File: src/rtl/rate_switch_ctrl.sv
// Rate-change sequencer for the divided-clock generator: applies a new select while holding
// the divider in reset, then watches the fed-back divided clock for lock and timeouts.
module rate_switch_ctrl #(
  parameter int unsigned HOLD_CYCLES  = 4,
  parameter int unsigned SETTLE_EDGES = 2,
  parameter int unsigned TIMEOUT      = 1_000_000
) (
  input  logic       clk,
  input  logic       reset_n,
  input  logic       req_valid,
  input  logic [1:0] req_div,
  output logic       req_ready,
  output logic [1:0] div,
  output logic       div_reset,
  input  logic       div_clk,
  output logic       locked,
  output logic       done_pulse,
  output logic       err_timeout
);

  localparam int unsigned     TO_W      = $clog2(TIMEOUT + 1);
  localparam logic [7:0]      HOLD_LAST = 8'(HOLD_CYCLES - 1);
  localparam logic [3:0]      EDGE_LAST = 4'(SETTLE_EDGES - 1);
  localparam logic [TO_W-1:0] TO_LAST   = TO_W'(TIMEOUT - 1);

  typedef enum logic [1:0] {
    IDLE   = 2'b00,
    HOLD   = 2'b01,
    SETTLE = 2'b10
  } state_t;

  state_t          state, state_nxt;
  logic [1:0]      div_nxt;
  logic            div_reset_nxt, locked_nxt, done_nxt, err_nxt;
  logic [7:0]      hold_cnt, hold_nxt;
  logic [3:0]      edge_cnt, edge_nxt, edge_inc;
  logic [TO_W-1:0] to_cnt, to_nxt, to_inc;
  logic            div_clk_q, rise, accept;

  assign req_ready = (state == IDLE);
  assign accept    = req_valid & req_ready;
  assign rise      = div_clk & ~div_clk_q;

  // Counters saturate instead of wrapping so a stuck count can never re-arm a compare.
  assign to_inc   = (to_cnt == '1) ? to_cnt : to_cnt + TO_W'(1);
  assign edge_inc = (edge_cnt == '1) ? edge_cnt : edge_cnt + 4'd1;

  always_comb begin
    // NOTE: every output of this block gets a default first, so no path can infer a latch.
    state_nxt     = state;
    div_nxt       = div;
    div_reset_nxt = div_reset;
    locked_nxt    = locked;
    done_nxt      = 1'b0;
    err_nxt       = err_timeout;
    hold_nxt      = hold_cnt;
    edge_nxt      = edge_cnt;
    to_nxt        = to_cnt;

    case (state)
      IDLE: begin
        if (accept) begin
          div_nxt       = req_div;
          div_reset_nxt = 1'b1;
          locked_nxt    = 1'b0;
          err_nxt       = 1'b0;
          hold_nxt      = '0;
          edge_nxt      = '0;
          to_nxt        = '0;
          state_nxt     = HOLD;
        end else if (locked) begin
          // Watchdog: a locked divider must keep producing rising edges.
          if (rise) begin
            to_nxt = '0;
          end else if (to_cnt >= TO_LAST) begin
            locked_nxt = 1'b0;
            err_nxt    = 1'b1;
          end else begin
            to_nxt = to_inc;
          end
        end
      end

      HOLD: begin
        if (hold_cnt >= HOLD_LAST) begin
          div_reset_nxt = 1'b0;
          state_nxt     = SETTLE;
        end else begin
          hold_nxt = hold_cnt + 8'd1;
        end
      end

      SETTLE: begin
        to_nxt = to_inc;
        if (rise) edge_nxt = edge_inc;
        // Lock is checked first so it wins a tie with the timeout.
        if (rise && (edge_cnt >= EDGE_LAST)) begin
          locked_nxt = 1'b1;
          done_nxt   = 1'b1;
          to_nxt     = '0;
          state_nxt  = IDLE;
        end else if (to_cnt >= TO_LAST) begin
          locked_nxt = 1'b0;
          err_nxt    = 1'b1;
          state_nxt  = IDLE;
        end
      end

      default: state_nxt = IDLE;
    endcase
  end

  always_ff @(posedge clk) begin
    // NOTE: reset is sampled on the clock edge, so it only takes effect at the next rising clk.
    if (!reset_n) begin
      state       <= IDLE;
      div         <= 2'b00;
      div_reset   <= 1'b1;
      locked      <= 1'b0;
      done_pulse  <= 1'b0;
      err_timeout <= 1'b0;
      hold_cnt    <= '0;
      edge_cnt    <= '0;
      to_cnt      <= '0;
      div_clk_q   <= 1'b0;
    end else begin
      // NOTE: non-blocking assignments keep every register reading the pre-edge values.
      state       <= state_nxt;
      div         <= div_nxt;
      div_reset   <= div_reset_nxt;
      locked      <= locked_nxt;
      done_pulse  <= done_nxt;
      err_timeout <= err_nxt;
      hold_cnt    <= hold_nxt;
      edge_cnt    <= edge_nxt;
      to_cnt      <= to_nxt;
      div_clk_q   <= div_reset ? 1'b0 : div_clk;
    end
  end

endmodule

File: config.mk
export PLATFORM = asap7
export DESIGN_NAME = rate_switch_ctrl
export DESIGN_NICKNAME = d
export VERILOG_FILES = /design/src/rtl/rate_switch_ctrl.sv
export SDC_FILE = /design/constraint.sdc
export NUM_CORES = 1
export LEC_CHECK = 0
export ABC_CLOCK_PERIOD_IN_PS = 259
export BUFFER_PORTS_ARGS = -buffer_cell BUFx2_ASAP7_75t_R
export CORE_ASPECT_RATIO = 1.4
export CORE_MARGIN = 1.5
export CORE_UTILIZATION = 25
export CORNER = BC
export DETAILED_ROUTE_END_ITERATION = 6
export GPL_TIMING_DRIVEN = 1
export SETUP_SLACK_MARGIN = 30.0
export SKIP_CTS_REPAIR_TIMING = 1
export SLEW_MARGIN = 10
export SYNTH_ARGS = -nofsm -noshare
export SYNTH_HDL_FRONTEND = slang
export SYNTH_SLANG_ARGS = --single-unit
File: constraint.sdc
# times in ps, capacitances in fF
create_clock -name clk -period 259 [get_ports clk]
set_input_delay 12.95 -clock clk [delete_from_list [all_inputs] [get_ports clk]]
set_output_delay 12.95 -clock clk [all_outputs]
set_load 2 [all_outputs]
==> results of run 1 <==
## routing by layer
layer  vias up  track usage  part of all wire
M1         942            -                 -
M2        1226       0.0681              0.37
M3          47       0.0803              0.56
M4          13       0.0109             0.040
M5           0      0.00986             0.021
M6           0            0                 0
M7           -            0                 0
## synthesized netlist by cell type, types with 2 or more instances
cell      instances
AND5x1            3
DFFHQNx1         41
NOR2x1           15
AO21x1           17
NAND2x1          17
AND4x1            9
OAI21x1          10
OR3x1            12
OR4x1             7
AND2x2            5
OA21x2            7
INVx1            30
BUFx2             8
OR5x1             2
AOI221x1          2
OR2x2             8
OA211x2           8
AND5x2            2
NOR3x1            2
AO32x1            9
AND3x1           12
AND4x2            2
AOI21x1           8
BUFx3             6
## where the power goes
part,internal (mW),total (mW),switching (mW)
logic,0.0429,0.0991,0.0562
clock network,0.0544,0.145,0.0910
registers,0.247,0.253,0.00591
## worst max-delay path: stages (launching register included)
cell and delay, ps:
DFFHQNx1 43, BUFx3 20, OR4x1 33, OR4x1 38, OR3x1 30, OR2x2 21, OA21x2 17, OA211x2 21
## per-stage QoR
stage	utilization	hold slack [ps]	area [um^2]	instances	power (mW)
2_1_floorplan	-	13.0	32.0	251	0.351
3_3_place_gp	0.277	30.4	34.9	352	0.357
3_5_place_dp	0.277	29.9	34.9	352	0.357
4_1_cts	0.283	-17.5	35.6	360	0.496
5_1_grt	0.295	6.83	37.1	376	0.512
6_report	0.295	6.95	37.1	376	0.497
## logic make-up (layout without fill, tap and decap cells)
family                    count (synthesis)  count (layout)
AOI/OAI and AO/OA                        66              66
and+or+nand+nor                          97              97
buffers and inverters                    46              73
xor gates and xnor gates                  1               1
DFF                                      41              41
## final timing paths
kind / endpoint / slack [ps] / depth (start not counted)
worst min-delay path: div_clk_q$_SDFF_PP0_ / 7 / 4
worst max-delay path: to_cnt[18]$_SDFFE_PN0P_ / 34 / 7
worst max register to register: to_cnt[18]$_SDFFE_PN0P_ / 34 / 7
worst min register to register: div_clk_q$_SDFF_PP0_ / 37 / 1
## flip-flops by register name, summed over array words and instances (netlist names)
signal and count:
div_reset 1, edge_cnt 4, to_cnt 20, err_timeout 1
div 2, div_clk_q 1, state 2, hold_cnt 8
locked 1, done_pulse 1
## layout make-up
cell class	count	area [um^2]	area share
inverters	30	1.31	0.0354
flip-flops and latches	41	12.0	0.324
multi-input cells	164	17.2	0.464
clock buffers	5	0.510	0.0138
clock inverters	3	0.262	0.00708
well taps	98	2.86	0.0771
repair buffers	35	2.90	0.0783
## layout by cell type (no fill, tap or decap), types with 2 or more instances in the layout
master,instances
AO32x1,9
OR5x1,2
AND3x1,12
AOI21x1,8
NOR2x1,14
NOR3x1,2
OA21x2,7
BUFx2,19
OR4x1,7
DFFHQNx2,4
AND5x1,3
OAI21x1,10
DFFHQNx1,37
NAND2x1,17
INVx3,2
OA211x2,8
OR2x2,8
AND4x1,9
AOI221x1,2
AND4x2,2
OR3x1,12
AND5x2,2
AND2x2,5
BUFx3,15
INVx1,30
AO21x1,17
BUFx4,5
==> summary.txt, run 1 <==
Run status
  – Status: finished, final reports clean

Min path
  – Hold WC Path Type: input pin to register
  – Hold Path Origin: div_clk

Logic synthesis
  – Area leader, netlist: DFFHQNx1
  – Largest family of logic cells by synthesized area: simple AND/OR/NAND/NOR gates
  – Synth top area cells: DFFHQNx1 37%, AO21x1 4.7%, NAND2x1 4.7%, INVx1 4.1%, NOR2x1 4.1%
  – Syn. warnings: 1
  – Syn nets: approximately 260
  – Gate Count Post-Synth: approximately 250
  – Synth Area per Inst: between 0.1 and 0.15 um^2
  – Cell variety after synth: 33
  – Synth Flop Type: DFFHQNx1
  – Yosys reg bits: 41
  – Asr flop ratio synth: 0
  – Post-synthesis simple-gate area fraction: 0.298
  – Sequential area share after synthesis: 0.374
  – Synthesized area: approximately 32 um^2
  – Compound-gate portion of the synthesized area: 0.234
  – XOR/XNOR share of the synthesized area: 0.00502
  – Yosys top cell area share: 0.374
  – Adder-cell area share of the yosys netlist: 0

Worst setup path
  – Critical Path Start: to_cnt[6]$_SDFFE_PN0P_
  – Crit Reg-Reg Startpoint: to_cnt[6]$_SDFFE_PN0P_
  – CP arrival: between 200 and 300 ps
  – Required @ worst endpoint: 302 ps
  – Critical Path Start Type: register
  – CP Class: register to register
  – Critical Path Fanout Max: 5
  – Critical path endpoint category: register

STA
  – Final min period: about 220 ps
  – Relative slew margins: 0.671
  – Final setup vio count: 0
  – Worst Tran Pin Value: 105 ps
  – Final Cycle Share: 0.867
  – Max Slew Vio Count: 0
  – Hold Violations, Final: 0
  – Unrepaired setup endpoints after global routing: false
  – Skew final: ~2.9 ps
  – Setup tns final: 0 ps
  – F_max: between 4000 and 5000 MHz
  – Final setup margin: between 30 and 40 ps

Route
  – Routed length per instance: about 1.5 um
  – Post-DRT Antenna Nets: 0
  – Vias per std cell: between 5 and 6
  – WL M3: 326 um
  – Via count: approximately 2200
  – DRT Pass-1 Iters: 2
  – M2 WL: between 200 and 250 um
  – M4 wire length: approximately 23 um
  – Iteration-0 DRC Markers: 31
  – Wirelength, routed: 577 um
  – DRC: 0

GRT
  – GR Overflow Total: 0
  – First-pass GRT wire length: roughly 970 um
  – Largest net degree at the start of global routing: 41
  – Vias in the first global route: about 2100
  – Gr usage total: 0.0353

Layout
  – Layout cell share with drive strength beyond 1: 0.302
  – N_diodes: 0
  – Filler cell count: roughly 580
  – Nets: roughly 280
  – Area delta synth->final: 16.1%

Die
  – Core area: 126 um^2
  – Die Area: 206 um^2
  – Io pins: 13
  – Die width: roughly 13 um
  – FP Rows: between 40 and 50
  – Initial Util: 0.254
  – Die Y-Extent: approximately 16 um

Placed design
  – Detailed Place HPWL: ~430 um
  – Gpl congestion: around 0.5
  – Pre-CTS setup slack: about 13 ps
  – Buffers on Ports: 12

Clocking
  – H-Tree Depth: 2
  – CTS Root Cell: BUFx4
  – Clk sink count: 41
  – CTS tree: done
  – Clock Path Buffers: 2
  – Num CTS Buffers: 5
  – Worst skew pair latency: around 43 ps
  – CTS clk-pin slew, worst paths: 20 ps

Run
  – Maxcap violations: 0

Pwr
  – Max IR drop VDD: between 4 and 5 mV
  – Leak: 22.4 nW
  – PwrDens: ~13000 mW/mm^2
Power figures use the tool's default switching activity.
==> inputs of run 2 (changes only) <==
--- a/config.mk
+++ b/config.mk
@@ -6,13 +6,14 @@
 export NUM_CORES = 1
 export LEC_CHECK = 0
 export ABC_CLOCK_PERIOD_IN_PS = 259
-export BUFFER_PORTS_ARGS = -buffer_cell BUFx2_ASAP7_75t_R
 export CORE_ASPECT_RATIO = 1.4
 export CORE_MARGIN = 1.5
 export CORE_UTILIZATION = 25
 export CORNER = BC
 export DETAILED_ROUTE_END_ITERATION = 6
+export DONT_BUFFER_PORTS = 1
 export GPL_TIMING_DRIVEN = 1
+export REMOVE_ABC_BUFFERS = 1
 export SETUP_SLACK_MARGIN = 30.0
 export SKIP_CTS_REPAIR_TIMING = 1
 export SLEW_MARGIN = 10
==> summary.txt, run 2 (same netlist as run 1, synthesis figures left out) <==
Route
  – M2 WL: ~230 um
  – M4 wire length: around 40 um
  – Iteration-0 DRC Markers: 19
  – WL M3: ~320 um
  – Via count: around 2400
  – DRT Pass-1 Iters: 3
  – DRC: 0
  – Wirelength, routed: 600 um
  – Post-DRT Antenna Nets: 0
  – Routed length per instance: 1.56 um
  – Vias per std cell: around 6

Worst setup path
  – FF-to-FF path depth: 7
  – CP Class: register to register
  – CP arrival: about 260 ps
  – Critical Path Start Type: register
  – Critical Path Fanout Max: 14
  – Critical path endpoint category: register
  – Required @ worst endpoint: 295 ps

Clocking
  – H-Tree Depth: 2
  – Clock Path Buffers: 2
  – Num CTS Buffers: 5
  – Clk sink count: 41
  – CTS tree: done
  – CTS clk-pin slew, worst paths: roughly 19 ps
  – Worst skew pair latency: 43 ps
  – CTS Root Cell: BUFx4

Pwr
  – Max IR drop VDD: ~3.7 mV
  – PwrDens: ~13000 mW/mm^2
  – Leak: roughly 23 nW
  – Power consumption: between 0.5 and 0.6 mW

Placed design
  – Gpl congestion: roughly 0.54
  – Placed Instance Area: between 30 and 40 um^2
  – Detailed Place HPWL: 411 um
  – Buffers on Ports: 0

Layout
  – Layout cell share with drive strength beyond 1: 0.324
  – Most common cell after layout, fill and taps aside: DFFHQNx1
  – N_diodes: 0
  – Largest register by flop count: to_cnt
  – Max reg flops: 20
  – Area delta synth->final: 19.0%
  – Largest regs: to_cnt (20), hold_cnt (8), edge_cnt (4)
  – Nets: 293
  – Most frequent cells in the layout: 39 x DFFHQNx1, 30 x INVx1, 29 x BUFx2
  – Post-route cell area: around 38 um^2

STA
  – Final setup vio count: 0
  – Final Cycle Share: 0.877
  – Max Slew Vio Count: 0
  – Final min period: between 200 and 250 ps
  – Worst Tran Pin Value: 98.9 ps
  – F_max: around 4400 MHz
  – Unrepaired setup endpoints after global routing: false
  – Hold Violations, Final: 0
  – Relative slew margins: 0.691
  – Skew final: roughly 3.2 ps

Die
  – Initial Util: 0.254
  – Die Area: a little over 200 um^2
  – Core area: roughly 130 um^2
  – FP Rows: slightly below 50
  – Die width: around 13 um
  – Die Y-Extent: between 15 and 20 um
  – Io pins: 13

GRT
  – Gr usage total: 0.0343
  – Largest net degree at the start of global routing: between 40 and 50
  – GR Overflow Total: 0
  – First-pass GRT wire length: 943 um
  – Vias in the first global route: 2068

Min path
  – Hold Path Cell Cnt: 3
  – Hold WC Path Type: input pin to register

Run status
  – Status: finished, final reports clean

Run
  – Maxcap violations: 0
## run 2: cell count changes in the layout (fill, tap and decap cells not counted), sizes merged
cell	previous run	this run
BUF	40	51
INV	33	31
## run 2: layout make-up
class	instances	area (um^2)
clock inverters	1	0.0729
fillers	586	87.7
flip-flops and latches	41	12.0
inverters	30	1.31
well taps	98	2.86
multi-input cells	164	17.3
repair buffers	45	3.75
clock buffers	6	0.744
## run 2: path summary, 6_finish.rpt
| path | start | endpoint | slack [ps] |
|---|---|---|---|
| setup / recovery | to_cnt[11]$_SDFFE_PN0P_ | to_cnt[15]$_SDFFE_PN0P_ | 32 |
| hold / removal | req_div[1] | div[1]$_SDFFE_PN0P_ | 2 |
| setup reg to reg | to_cnt[11]$_SDFFE_PN0P_ | to_cnt[15]$_SDFFE_PN0P_ | 32 |
| hold reg to reg | hold_cnt[1]$_SDFFE_PN0P_ | hold_cnt[1]$_SDFFE_PN0P_ | 38 |
## run 2: critical path: stages, from the launching register on
cell	delay (ps)
DFFHQNx1	48
AND5x2	32
AND5x2	28
AO21x2	21
AO221x2	31
BUFx12f	18
AO21x1	13
AND4x2	25
## run 2: power by group
group          leakage [nW]  internal, mW  switching, mW  total (mW)
sequential             6.80         0.247        0.00589       0.253
combinational          15.9        0.0472         0.0573       0.105
clock                 0.658        0.0745         0.0798       0.154
## run 2: routing by layer
metal  up-vias  global-route usage  share of wire
M6           0                   0              0
M5           2             0.00887          0.012
M1         961                   -              -
M7           -                   0              0
M2        1294              0.0689           0.39
M4           8              0.0126          0.067
M3          87              0.0748           0.53
## run 2: per-stage QoR
step	TNS, ps	instances	utilization	hold slack [ps]	setup WS [ps]
final	0	385	0.302	2.23	32.0
after global routing	0	385	0.302	1.11	29.8
after CTS	0	350	0.279	-33.2	21.8
after detailed placement	0	343	0.272	13.4	19.0
after global placement	0	343	0.272	13.5	20.3
after floorplan	-515	235	-	11.7	-40.4
